### src/rtl/cache_pkg.sv
// Shared widths, FSM encoding and address-field helpers for the direct-mapped
// write-through data cache controller.
package cache_pkg;
    localparam int ADDR_W  = 10;
    localparam int INDEX_W = 5;
    localparam int OFFS_W  = 2;
    localparam int TAG_W   = ADDR_W - INDEX_W - OFFS_W;
    localparam int CADDR_W = INDEX_W + OFFS_W;
    localparam int DATA_W  = 32;
    localparam int LINES   = 1 << INDEX_W;

    typedef enum logic [1:0] {
        IDLE   = 2'd0,
        REFILL = 2'd1,
        WMEM   = 2'd2
    } state_e;

    function automatic logic [TAG_W-1:0] addr_tag(input logic [ADDR_W-1:0] a);
        return a[ADDR_W-1 -: TAG_W];
    endfunction

    function automatic logic [INDEX_W-1:0] addr_index(input logic [ADDR_W-1:0] a);
        return a[OFFS_W +: INDEX_W];
    endfunction

    function automatic logic [CADDR_W-1:0] addr_caddr(input logic [ADDR_W-1:0] a);
        return a[CADDR_W-1:0];
    endfunction
endpackage

### src/rtl/cache_ctrl_if.sv
// CPU, cache_data and main-memory signals of the cache controller.
interface cache_ctrl_if;
    import cache_pkg::*;

    logic                 cpu_rd;
    logic                 cpu_wr;
    logic [ADDR_W-1:0]    cpu_addr;
    logic [DATA_W-1:0]    cpu_wd;
    logic [DATA_W-1:0]    cpu_rdata;
    logic                 stall;
    logic                 c_we;
    logic [CADDR_W-1:0]   c_r_addrs;
    logic [CADDR_W-1:0]   c_w_addrs;
    logic [DATA_W-1:0]    c_wd;
    logic [DATA_W-1:0]    c_rd;
    logic                 mem_rd_req;
    logic                 mem_wr_req;
    logic [ADDR_W-1:0]    mem_addr;
    logic [DATA_W-1:0]    mem_wd;
    logic [DATA_W-1:0]    mem_rdata;
    logic                 mem_ready;

    modport master (
        input  cpu_rd, cpu_wr, cpu_addr, cpu_wd, c_rd, mem_rdata, mem_ready,
        output cpu_rdata, stall, c_we, c_r_addrs, c_w_addrs, c_wd,
               mem_rd_req, mem_wr_req, mem_addr, mem_wd
    );

    modport slave (
        output cpu_rd, cpu_wr, cpu_addr, cpu_wd, c_rd, mem_rdata, mem_ready,
        input  cpu_rdata, stall, c_we, c_r_addrs, c_w_addrs, c_wd,
               mem_rd_req, mem_wr_req, mem_addr, mem_wd
    );
endinterface

### src/rtl/cache_tag_array.sv
// Per-line tag and valid storage: synchronous write, combinational read,
// all lines invalidated by reset.
module cache_tag_array
    import cache_pkg::*;
(
    input  logic               clk,
    input  logic               rst,
    input  logic               we_i,
    input  logic [INDEX_W-1:0] widx_i,
    input  logic [TAG_W-1:0]   wtag_i,
    input  logic [INDEX_W-1:0] ridx_i,
    output logic               valid_o,
    output logic [TAG_W-1:0]   tag_o
);
    logic [LINES-1:0]            valid_q;
    logic [LINES-1:0][TAG_W-1:0] tag_q;

    always_ff @(posedge clk) begin
        if (rst) begin
            valid_q <= '0;
            tag_q   <= '0;
        end else if (we_i) begin
            valid_q[widx_i] <= 1'b1;
            tag_q[widx_i]   <= wtag_i;
        end
    end

    assign valid_o = valid_q[ridx_i];
    assign tag_o   = tag_q[ridx_i];
endmodule

### src/rtl/cache_ctrl.sv
// Direct-mapped, write-through, no-write-allocate, read-allocate cache
// controller with 4-word block refill.
module cache_ctrl
    import cache_pkg::*;
(
    input  logic         clk,
    input  logic         rst,
    cache_ctrl_if.master bus
);
    state_e              state_q, state_d;
    logic [OFFS_W-1:0]   cnt_q, cnt_d;
    logic [ADDR_W-1:0]   addr_q, addr_d;
    logic [DATA_W-1:0]   wdata_q, wdata_d;
    logic                wdone_q, wdone_d;

    logic                tag_we, line_valid, hit, wr_req, rd_req;
    logic [TAG_W-1:0]    line_tag;

    cache_tag_array u_tags (
        .clk     (clk),
        .rst     (rst),
        .we_i    (tag_we),
        .widx_i  (addr_index(addr_q)),
        .wtag_i  (addr_tag(addr_q)),
        .ridx_i  (addr_index(bus.cpu_addr)),
        .valid_o (line_valid),
        .tag_o   (line_tag)
    );

    assign hit    = line_valid && (line_tag == addr_tag(bus.cpu_addr));
    // The cycle after a memory write completes the CPU may still present the
    // same store; drop it so memory is not written twice.
    assign wr_req = bus.cpu_wr && !wdone_q;
    assign rd_req = bus.cpu_rd && !bus.cpu_wr;

    assign bus.c_r_addrs = addr_caddr(bus.cpu_addr);
    assign bus.cpu_rdata = bus.c_rd;

    always_comb begin
        state_d        = state_q;
        cnt_d          = cnt_q;
        addr_d         = addr_q;
        wdata_d        = wdata_q;
        wdone_d        = 1'b0;
        tag_we         = 1'b0;
        bus.stall      = 1'b0;
        bus.c_we       = 1'b0;
        bus.c_w_addrs  = '0;
        bus.c_wd       = '0;
        bus.mem_rd_req = 1'b0;
        bus.mem_wr_req = 1'b0;
        bus.mem_addr   = '0;
        bus.mem_wd     = '0;
        if (!rst) begin
            case (state_q)
                IDLE: begin
                    if (wr_req) begin
                        bus.stall = 1'b1;
                        addr_d    = bus.cpu_addr;
                        wdata_d   = bus.cpu_wd;
                        state_d   = WMEM;
                        if (hit) begin
                            bus.c_we      = 1'b1;
                            bus.c_w_addrs = addr_caddr(bus.cpu_addr);
                            bus.c_wd      = bus.cpu_wd;
                        end
                    end else if (rd_req && !hit) begin
                        bus.stall = 1'b1;
                        addr_d    = {bus.cpu_addr[ADDR_W-1:OFFS_W], {OFFS_W{1'b0}}};
                        state_d   = REFILL;
                    end
                end
                REFILL: begin
                    bus.stall      = 1'b1;
                    bus.mem_rd_req = 1'b1;
                    bus.mem_addr   = addr_q;
                    if (bus.mem_ready) begin
                        bus.c_we      = 1'b1;
                        bus.c_w_addrs = {addr_index(addr_q), cnt_q};
                        bus.c_wd      = bus.mem_rdata;
                        cnt_d         = cnt_q + 1'b1;
                        if (cnt_q == '1) begin
                            tag_we  = 1'b1;
                            cnt_d   = '0;
                            state_d = IDLE;
                        end
                    end
                end
                WMEM: begin
                    bus.stall      = 1'b1;
                    bus.mem_wr_req = 1'b1;
                    bus.mem_addr   = addr_q;
                    bus.mem_wd     = wdata_q;
                    if (bus.mem_ready) begin
                        wdone_d = 1'b1;
                        state_d = IDLE;
                    end
                end
                default: state_d = IDLE;
            endcase
        end
    end

    always_ff @(posedge clk) begin
        if (rst) begin
            state_q <= IDLE;
            cnt_q   <= '0;
            addr_q  <= '0;
            wdata_q <= '0;
            wdone_q <= 1'b0;
        end else begin
            state_q <= state_d;
            cnt_q   <= cnt_d;
            addr_q  <= addr_d;
            wdata_q <= wdata_d;
            wdone_q <= wdone_d;
        end
    end
endmodule

### src/flat_wrapper.sv
// flat-port wrapper written by rule: the top's interface ports become plain ports
module cache_ctrl_flat import cache_pkg::*;
  (clk, rst, bus_cpu_rd, bus_cpu_wr, bus_cpu_addr, bus_cpu_wd, bus_c_rd, bus_mem_rdata, bus_mem_ready, bus_cpu_rdata, bus_stall, bus_c_we, bus_c_r_addrs, bus_c_w_addrs, bus_c_wd, bus_mem_rd_req, bus_mem_wr_req, bus_mem_addr, bus_mem_wd);
  cache_ctrl_if bus_i ();
  input  logic clk;
  input  logic rst;
  input wire logic [$bits(bus_i.cpu_rd)-1:0] bus_cpu_rd;
  input wire logic [$bits(bus_i.cpu_wr)-1:0] bus_cpu_wr;
  input wire logic [$bits(bus_i.cpu_addr)-1:0] bus_cpu_addr;
  input wire logic [$bits(bus_i.cpu_wd)-1:0] bus_cpu_wd;
  input wire logic [$bits(bus_i.c_rd)-1:0] bus_c_rd;
  input wire logic [$bits(bus_i.mem_rdata)-1:0] bus_mem_rdata;
  input wire logic [$bits(bus_i.mem_ready)-1:0] bus_mem_ready;
  output wire logic [$bits(bus_i.cpu_rdata)-1:0] bus_cpu_rdata;
  output wire logic [$bits(bus_i.stall)-1:0] bus_stall;
  output wire logic [$bits(bus_i.c_we)-1:0] bus_c_we;
  output wire logic [$bits(bus_i.c_r_addrs)-1:0] bus_c_r_addrs;
  output wire logic [$bits(bus_i.c_w_addrs)-1:0] bus_c_w_addrs;
  output wire logic [$bits(bus_i.c_wd)-1:0] bus_c_wd;
  output wire logic [$bits(bus_i.mem_rd_req)-1:0] bus_mem_rd_req;
  output wire logic [$bits(bus_i.mem_wr_req)-1:0] bus_mem_wr_req;
  output wire logic [$bits(bus_i.mem_addr)-1:0] bus_mem_addr;
  output wire logic [$bits(bus_i.mem_wd)-1:0] bus_mem_wd;
  assign bus_i.cpu_rd = bus_cpu_rd;
  assign bus_i.cpu_wr = bus_cpu_wr;
  assign bus_i.cpu_addr = bus_cpu_addr;
  assign bus_i.cpu_wd = bus_cpu_wd;
  assign bus_i.c_rd = bus_c_rd;
  assign bus_i.mem_rdata = bus_mem_rdata;
  assign bus_i.mem_ready = bus_mem_ready;
  assign bus_cpu_rdata = bus_i.cpu_rdata;
  assign bus_stall = bus_i.stall;
  assign bus_c_we = bus_i.c_we;
  assign bus_c_r_addrs = bus_i.c_r_addrs;
  assign bus_c_w_addrs = bus_i.c_w_addrs;
  assign bus_c_wd = bus_i.c_wd;
  assign bus_mem_rd_req = bus_i.mem_rd_req;
  assign bus_mem_wr_req = bus_i.mem_wr_req;
  assign bus_mem_addr = bus_i.mem_addr;
  assign bus_mem_wd = bus_i.mem_wd;
  cache_ctrl u_core (.clk(clk), .rst(rst), .bus(bus_i));
endmodule
### config.mk
export PLATFORM = ihp-sg13g2
export DESIGN_NAME = cache_ctrl_flat
export DESIGN_NICKNAME = d
export VERILOG_FILES = /design/src/rtl/cache_pkg.sv /design/src/rtl/cache_ctrl_if.sv /design/src/rtl/cache_tag_array.sv /design/src/rtl/cache_ctrl.sv /design/src/flat_wrapper.sv
export SDC_FILE = /design/constraint.sdc
export NUM_CORES = 1
export LEC_CHECK = 0
export BUFFER_PORTS_ARGS = -buffer_cell sg13g2_buf_2
export CORE_MARGIN = 25
export CORE_UTILIZATION = 35
export DETAILED_ROUTE_END_ITERATION = 10
export GPL_TIMING_DRIVEN = 0
export PLACE_DENSITY_LB_ADDON = 0.1
export SLEW_MARGIN = 20
export SYNTH_ARGS = -nofsm -noshare
export SYNTH_HDL_FRONTEND = slang
export SYNTH_SLANG_ARGS = --single-unit
export TNS_END_PERCENT = 10
### constraint.sdc
create_clock -name clk -period 4.9 [get_ports clk]
set_input_delay 0.49 -clock clk [delete_from_list [all_inputs] [get_ports clk]]
set_output_delay 0.49 -clock clk [all_outputs]
set_load 0.05 [all_outputs]
==> flow_summary.ini, run 1 <==
[status]
outcome = finished, violations left
failed_checks = max-fanout violations

[clock_tree]
cts-resized-gates = 0
clockBufferDepth = 3
clock_tree.root_cell = buf_8
htree_levels = 5
clock_sinks = 175
cts_setup_buffers = 0
clock_latency_ns = 0.38
path_clk_slew_ns = 0.03
cts_tree = done
hold_buffers = 0
numCtsBuffers = 49

[drt]
via_per_inst = 5.57
antenna_left = 0
drt_iter0_drc = 435
drc = 0
firstDrtPassIters = 6
via_count = 9060
drt_wl_total_mm = 52.2
wl_per_cell_um = 32.1

[place]
io_buffers = 197
dpl.hpwl_mm = 42.7
place.gp.congestion = 0.607
placed_cells = 1563

[setup_path]
worst-setup-path-type = in2out
rrSetupSlack_ns = 2.84
cp_max_fo = 8
worstPathRequired_ns = 4.41
end_kind = output pin
rr_endpoint = u_core.u_tags.tag_q[29]
critPathLaunchType = input pin
r2r-start = u_core.state_q[0]
crit_arrival_ns = 3.63
worstRegToRegCells = 10

[yosys]
yosys.area.top_type_share = 0.483
netlist_instances = 1112
synth_warnings = 1
syn_avg_cell_area_um2 = 16.0
synth_flop_cell = dfrbpq_1
synthMuxAreaShare = 0.0989
synth_compound_area_frac = 0.119
synth_common_cells = 198 x nand2_1, 175 x dfrbpq_1, 163 x a21oi_1
synth-simple-area-share = 0.217
ys_types = 29
synth.most_common_cell = nand2_1
synth_xor_area_frac = 0.00327
synth-seq-cells = 175
synth_comb_area_leader = simple AND/OR/NAND/NOR gates
netlist_area_um2 = 17800
yosys.area.top_type = dfrbpq_1
yosys-top-cells-area = dfrbpq_1 48%, a21oi_1 8.3%, nand2_1 8.1%
ys_seq_area_frac = 0.483

[timing]
hold_violations = 0
tightestPinTransition_ns = 0.414
tns_ns = 0
max_freq_mhz = 243
min_period_ns = 4.12
slew_headroom = 0.835
finalSetupViolations = 0
drv_fanout = 1
drv_slew = 0
period_share = 0.841
skew_ns = 0.00583
rsz0062_at_grt = no

[die]
die_h_um = 275
boundaryPins = 235
initial_core_util = 0.355
die_area_um2 = 75800
nWellTaps = 0
rows = 59
core_area_um2 = 50100
die_w_um = 275

[finish]
diodes = 0
drive_gt1_frac = 0.171
nets = 1725
final_cells = 1627
area_delta_synth_final_pct = 29.4
fin_util = 0.459

[global_routing]
use_metal3 = 0.150
grtUsagemetal4 = 0.00298
antenna_found_initial = 0
grt-busiest-layer = Metal2
use_metal2 = 0.210
grt_max_degree = 17
grt_usage = 0.0892
grt_pass1_wl_mm = 75.3
gr-total-overflow = 0
grt_pass1_vias = 9430

[power_and_ir_drop]
p_leak_nw = 1790
p_per_area_nw_per_um2 = 164
peakVddDrop_mv = 5.43

[flow_run]
cap_violations = 0

[hold_path]
holdPathEnd = u_core.u_tags.valid_q[16]
hold_depth = 2
min_path_type = reg2reg
hp-start = u_core.u_tags.valid_q[16]
how the worst max path moves through the flow:
stage,cells past startpoint,to,from
after global routing,18,bus_c_wd[28],bus_cpu_addr[4]
after global placement,13,bus_c_wd[26],bus_cpu_addr[3]
after detailed placement,18,bus_c_wd[23],bus_cpu_addr[4]
after CTS,18,bus_c_wd[23],bus_cpu_addr[4]
after floorplan,12,bus_stall,bus_cpu_addr[4]
final,18,bus_c_wd[29],bus_cpu_addr[4]
layout by cell type, fill, tap and decap left out, types with 4 or more instances in the layout:
cell type,netlist,layout
a21o_1,43,43
a21oi_1,163,163
a22oi_1,4,4
and2_1,84,84
buf_1,115,195
buf_16,1,17
buf_2,12,209
buf_4,4,4
buf_8,6,39
dfrbpq_1,175,175
inv_1,38,53
mux2_1,59,59
mux4_1,18,18
nand2_1,198,198
nand2b_1,5,5
nand3_1,100,100
nor2_1,27,27
nor2_2,6,6
nor2b_1,26,26
nor3_1,8,8
nor4_1,4,4
o21ai_1,4,4
tiehi,1,175
critical path, cell delays in order:
cell     delay [ns]
buf_8          0.06
buf_16         0.07
buf_1          0.26
buf_4          0.22
buf_1          0.34
mux2_1         0.25
o21ai_1        0.09
nor4_1         0.09
nor4_2         0.17
xor2_1         0.20
nand4_1        0.25
nor2_2         0.16
buf_8          0.12
buf_1          0.24
buf_8          0.15
buf_1          0.16
a21o_1         0.15
buf_2          0.14
through the flow:
stage	hold slack, ns	cell area, um^2	power (mW)	setup WS (ns)
after floorplan	0.270	19000	2.18	2.41
after global placement	0.280	20800	2.29	1.90
after detailed placement	0.284	21400	2.31	0.721
after CTS	0.260	23000	3.78	0.720
after global routing	0.260	23000	3.88	0.467
final	0.289	23000	3.77	0.780
registers in the layout, indices dropped and copies added, names as in the netlist:
| name | cells |
|---|---|
| u_core.u_tags.valid_q | 32 |
| u_core.wdone_q | 1 |
| u_core.state_q | 2 |
| u_core.addr_q | 10 |
| u_core.u_tags.tag_q | 96 |
| u_core.cnt_q | 2 |
| u_core.wdata_q | 32 |
logic make-up after synthesis:
group	count (synthesis)
buffers and inverters	176
XOR/XNOR	4
AO/OA/AOI/OAI	215
flip-flops	175
multiplexers	77
AND/OR/NAND/NOR	464
other	1
layer usage:
metal,part of all wire,up-vias,wire (um)
Metal4,0.022,2,1130
Metal1,-,4694,-
Metal5,0.00013,-,7
Metal3,0.47,138,24300
Metal2,0.51,4226,26800
cell type report:
class	count	area (um^2)
sequential	175	8570
timing repair buffer	277	2370
clock buffer	49	1500
fill	3119	27100
multi-input combinational	760	7790
tie	175	1270
inverter	38	207
buffer	138	1190
clock inverter	15	81.6
where the power goes:
group	internal, mW	switching [mW]	total, mW
clock network	0.978	0.493	1.47
registers	1.97	0.00595	1.97
logic	0.111	0.212	0.324
total	3.06	0.711	3.77
Note: power is estimated with default switching activity, not from simulation.
==> run 2, diff against run 1 <==
==> constraint.sdc (replaced) <==
create_clock -name clk -period 4.25 [get_ports clk]
set_input_delay 0.425 -clock clk [delete_from_list [all_inputs] [get_ports clk]]
set_output_delay 0.425 -clock clk [all_outputs]
set_load 0.05 [all_outputs]
==> run 2 against run 1 <==
The run still ends with max-fanout violations unresolved. Clock power is 16% higher. Via count is 0.23% lower. Global-route usage stayed put. Critical endpoint unchanged. Non-clock buffer count stayed put. Clock skew hardly changed. Count of clock-buffer cells in the layout stayed put. Largest power group unchanged. Sequential power is 15% higher. Routed wire length hardly changed.
==> flow_summary.ini, run 2 (synthesis gave the netlist of run 1 again) <==
[setup_path]
cp_max_fo = 8
worstPathCellList = buf_4, buf_1, buf_2, buf_1, mux4_1, a22oi_1, nand2_1, xnor2_1, nand4_1, nor2_2, buf_8, buf_1, buf_8, buf_1, a21o_1, buf_2
crit_arrival_ns = 3.50
critPathMaxStageDelay_ns = 0.38
critPathLaunchType = input pin
worst-setup-path-type = in2out
crit_slowest_cell = mux4_1
crit_buf_inv = 9
worstPathRequired_ns = 3.83
end_kind = output pin
path_common_cell = buf_1
rrSetupSlack_ns = 2.21
crit_family = buffers and inverters

[status]
failed_checks = max-fanout violations
outcome = finished, violations left

[timing]
hold_slack_ns = 0.230
tightestPinTransition_ns = 0.436
min_period_ns = 3.92
skew_ns = 0.00557
drv_slew = 0
finalSetupViolations = 0
rsz0062_at_grt = no
drv_fanout = 1
tns_ns = 0
slew_headroom = 0.826
fin_ws_ns = 0.328
period_share = 0.923
max_freq_mhz = 255
hold_violations = 0

[drt]
wl_per_cell_um = 32.1
drt-metal2-wl_mm = 26.6
antenna_left = 0
firstDrtPassIters = 4
drt_iter0_drc = 422
wl_metal4_mm = 1.23
via_per_inst = 5.56
drc = 0
via_count = 9039
drt_wl_total_mm = 52.3
dr_wl_metal3_mm = 24.4

[global_routing]
antenna_found_initial = 0
grt-busiest-layer = Metal2
grt_pass1_vias = 9430
grtUsagemetal4 = 0.00298
gr-total-overflow = 0
grt_usage = 0.0892
grt_pass1_wl_mm = 75.3
use_metal2 = 0.210
grt_max_degree = 17
use_metal3 = 0.150

[finish]
regMostFlops = u_core.u_tags.tag_q
drive_gt1_frac = 0.172
top_regs = u_core.u_tags.tag_q (96), u_core.u_tags.valid_q (32), u_core.wdata_q (32)
layout_common_cells = 211 x buf_2, 198 x nand2_1, 193 x buf_1, 175 x dfrbpq_1, 175 x tiehi
diodes = 0
layout_commonest_cell = buf_2
nFillCells = 3117
nets = 1725
area_delta_synth_final_pct = 29.4
postLayoutCellArea_um2 = 23000
final_cells = 1627
largest_reg_flops = 96

[hold_path]
min_path_type = in2reg

[clock_tree]
numCtsBuffers = 49
htree_levels = 5
clockBufferDepth = 3
path_clk_slew_ns = 0.03
clock_tree.root_cell = buf_8
cts_tree = done
hold_buffers = 0
clock_latency_ns = 0.38
clock_sinks = 175

[power_and_ir_drop]
p_leak_nw = 1790
p_per_area_nw_per_um2 = 189
peakVddDrop_mv = 6.26

[die]
die_area_um2 = 75800
initial_core_util = 0.355
die_h_um = 275
core_area_um2 = 50100
boundaryPins = 235
rows = 59
die_w_um = 275
nWellTaps = 0

[place]
dpl.hpwl_mm = 42.7
place_ws_ns = 0.201
place_area_um2 = 21400
io_buffers = 197
placed_cells = 1563
place.gp.congestion = 0.607

[flow_run]
cap_violations = 0
-- run 2: metrics by stage --
stage / power [mW] / util
CTS: 4.36 / 0.459
finish: 4.35 / 0.459
detailed placement: 2.67 / 0.427
floorplan: 2.52 / -
global route: 4.47 / 0.459
global placement: 2.64 / 0.415
-- run 2: worst paths after layout --
kind	cells past startpoint	from	to
max reg2reg	10	u_core.state_q[0]	u_core.u_tags.tag_q[29]
min reg2reg	2	u_core.u_tags.valid_q[16]	u_core.u_tags.valid_q[16]
max	16	bus_cpu_addr[2]	bus_c_wd[29]
min	3	bus_cpu_wd[10]	u_core.wdata_q[10]
-- run 2: worst reg2reg max path: stages, from the launching register on --
cell and delay, ns:
dfrbpq_1 0.20, nor2b_1 0.20, nand2_1 0.18, nor2_2 0.09
nand4_1 0.12, buf_1 0.19, nor2_1 0.33, buf_2 0.17
buf_1 0.20, nand3_1 0.14, a21oi_1 0.09
-- run 2: report_power, final --
part	total (mW)	internal [mW]	switching, mW
sequential	2.27	2.27	0.00686
combinational	0.373	0.128	0.245
clock	1.70	1.13	0.569
total	4.35	3.52	0.820
-- run 2: cell type report --
type / instances / area [um^2] / share of cell area
flip-flops and latches: 175 / 8570 / 0.373
repair buffers: 277 / 2370 / 0.103
inverters: 38 / 207 / 0.00900
clock inverters: 15 / 81.6 / 0.00355
clock buffers: 49 / 1500 / 0.0655
multi-input cells: 760 / 7790 / 0.339
tie cells: 175 / 1270 / 0.0553
plain buffers: 138 / 1190 / 0.0517
-- run 2: what timing repair did --
item                       CTS  global route
resized for setup            0             2
hold endpoints to repair     0             0
setup endpoints to repair    0             8
setup buffers                0             0
-- run 2: routing by layer --
| metal | vias up | part of all wire |
|---|---|---|
| Metal5 | - | 0 |
| Metal2 | 4218 | 0.51 |
| Metal4 | 0 | 0.024 |
| Metal1 | 4693 | - |
| Metal3 | 128 | 0.47 |
==> run 3, diff against run 2 <==
--- a/config.mk
+++ b/config.mk
@@ -14,5 +14,6 @@
 export SLEW_MARGIN = 20
 export SYNTH_ARGS = -nofsm -noshare
 export SYNTH_HDL_FRONTEND = slang
+export SYNTH_HIERARCHICAL = 1
 export SYNTH_SLANG_ARGS = --single-unit
 export TNS_END_PERCENT = 10
==> run 3 against run 2 <==
The flow still finishes with violations (max-fanout violations). Synthesized cell count shrank 5.6%. Die area shrank 0.17%. Flip-flop and latch count is the same. Critical endpoint is now bus_c_wd[4]. Largest cell class unchanged. Highest routed layer unchanged.
==> flow_summary.ini, run 3 <==
[clock_tree]
numCtsBuffers = 49
cts_tree = done
clock_sinks = 175
htree_levels = 5
clockBufferDepth = 3
path_clk_slew_ns = 0.03
clock_tree.root_cell = buf_8
hold_buffers = 0
clock_latency_ns = 0.38
cts_setup_buffers = 0
cts-resized-gates = 0

[yosys]
synth-seq-cells = 175
ys_types = 33
yosys.area.top_type = dfrbpq_1
synth_common_cells = 175 x dfrbpq_1, 147 x nand2_1, 119 x a21oi_1
synth_flop_cell = dfrbpq_1
synth.most_common_cell = dfrbpq_1
ys_seq_area_frac = 0.484
syn_avg_cell_area_um2 = 16.9
netlist_area_um2 = 17700
netlist_instances = 1050
synth_warnings = 5
yosys.area.top_type_share = 0.484
yosys-top-cells-area = dfrbpq_1 48%, mux4_1 6.4%, a21oi_1 6.1%

[hold_path]
hold_depth = 3
hp-start = bus_cpu_wd[23]
holdPathEnd = u_core/wdata_q[23]
min_path_type = in2reg

[setup_path]
rrSetupSlack_ns = 1.47
crit_arrival_ns = 3.46
critPathLaunchType = input pin
worstRegToRegCells = 15
worstPathRequired_ns = 3.83
end_kind = output pin
cp_max_fo = 8
worst-setup-path-type = in2out
r2r-start = u_core/state_q[0]
rr_endpoint = u_core/u_tags/tag_q[43]

[global_routing]
use_metal2 = 0.204
antenna_found_initial = 0
grt_max_degree = 17
grt-busiest-layer = Metal2
grtUsagemetal4 = 0.000393
gr-total-overflow = 0
grt_usage = 0.0856
grt_pass1_vias = 9033
use_metal3 = 0.144
grt_pass1_wl_mm = 72.1

[status]
failed_checks = max-fanout violations
outcome = finished, violations left

[die]
initial_core_util = 0.355
rows = 59
die_w_um = 275
die_h_um = 275
die_area_um2 = 75600
boundaryPins = 235
nWellTaps = 0
core_area_um2 = 50000

[drt]
firstDrtPassIters = 4
antenna_left = 0
via_per_inst = 5.46
drc = 0
wl_per_cell_um = 32.1
drt_iter0_drc = 328
drt_wl_total_mm = 50.0
via_count = 8513

[finish]
drive_gt1_frac = 0.195
largest_reg_flops = 96
nFillCells = 3035
layout_common_cells = 216 x buf_2, 175 x dfrbpq_1, 175 x tiehi, 165 x buf_1, 147 x nand2_1
nets = 1657
regMostFlops = u_core/u_tags/tag_q
top_regs = u_core/u_tags/tag_q (96), u_core/u_tags/valid_q (32), u_core/wdata_q (32)
layout_commonest_cell = buf_2
diodes = 0
area_delta_synth_final_pct = 29.2

[timing]
max_freq_mhz = 257
hold_slack_ns = 0.227
slew_headroom = 0.792
hold_violations = 0
drv_slew = 0
drv_fanout = 1
tns_ns = 0
skew_ns = 0.00554
finalSetupViolations = 0
tightestPinTransition_ns = 0.522
period_share = 0.915
min_period_ns = 3.89
rsz0062_at_grt = no

[place]
io_buffers = 201
place.gp.congestion = 0.588
dpl.hpwl_mm = 40.7

[power_and_ir_drop]
p_per_area_nw_per_um2 = 189
p_total_mw = 4.34
p_leak_nw = 1810
peakVddDrop_mv = 7.49

[flow_run]
cap_violations = 0
-- run 3: cell types whose count changed after synthesis, sizes merged, moves of 39 or more --
cell    change
nand2b     +50
nor2       +54
nand2      -51
nand3      -98
o21ai      +39
a21oi      -44
-- run 3: final cells by class --
| cell class | count | area (um^2) | share of cell area |
|---|---|---|---|
| Sequential cell | 175 | 8570 | 0.374 |
| Multi-Input combinational cell | 739 | 7950 | 0.347 |
| Clock buffer | 49 | 1500 | 0.0657 |
| Buffer | 128 | 1160 | 0.0506 |
| Timing Repair Buffer | 272 | 2340 | 0.102 |
| Inverter | 6 | 32.7 | 0.00143 |
| Tie cell | 175 | 1270 | 0.0554 |
| Clock inverter | 15 | 81.6 | 0.00356 |
-- run 3: logic make-up after synthesis --
| family | synth area share |
|---|---|
| AO/OA/AOI/OAI | 0.112 |
| flip-flops | 0.484 |
| other | 0.000819 |
| AND/OR/NAND/NOR | 0.223 |
| buffers and inverters | 0.0673 |
| XOR/XNOR | 0.00491 |
| multiplexers | 0.109 |
-- run 3: through the flow --
stage / setup slack (ns) / area [um^2] / std cells / util
floorplan: 1.77 / 19000 / 1223 / -
global placement: 1.16 / 20800 / 1424 / 0.416
detailed placement: 0.192 / 21300 / 1495 / 0.426
CTS: 0.170 / 22900 / 1559 / 0.458
global route: 0.111 / 22900 / 1559 / 0.458
finish: 0.360 / 22900 / 1559 / 0.458
-- run 3: worst max path at each step --
stage | startpoint | to | slack [ns] | cells past startpoint
5_1_grt | bus_cpu_addr[3] | bus_c_wd[5] | 0.11 | 17
6_report | bus_cpu_addr[3] | bus_c_wd[4] | 0.36 | 17
3_5_place_dp | bus_cpu_addr[3] | bus_c_wd[4] | 0.19 | 17
4_1_cts | bus_cpu_addr[3] | bus_c_wd[4] | 0.17 | 17
2_1_floorplan | bus_cpu_addr[2] | bus_c_wd[10] | 1.77 | 11
3_3_place_gp | bus_cpu_addr[3] | bus_c_wd[4] | 1.16 | 13
-- run 3: worst max-delay path: stages --
cell     delay (ns)
buf_2          0.07
buf_4          0.11
buf_1          0.30
buf_2          0.23
buf_2          0.21
mux4_1         0.24
mux4_1         0.25
mux2_1         0.14
xnor2_1        0.10
nand4_1        0.25
nor3_2         0.14
buf_2          0.14
buf_1          0.24
buf_8          0.14
buf_1          0.17
a21o_1         0.15
buf_2          0.15
-- run 3: where the power goes --
group / internal, mW / switching [mW] / total, mW
logic: 0.138 / 0.220 / 0.358
registers: 2.27 / 0.0124 / 2.28
clock network: 1.13 / 0.574 / 1.70
-- run 3: metal layers --
layer	vias up	wire length, um
Metal5	-	0
Metal4	0	517
Metal3	45	23300
Metal2	3989	26300
Metal1	4479	-
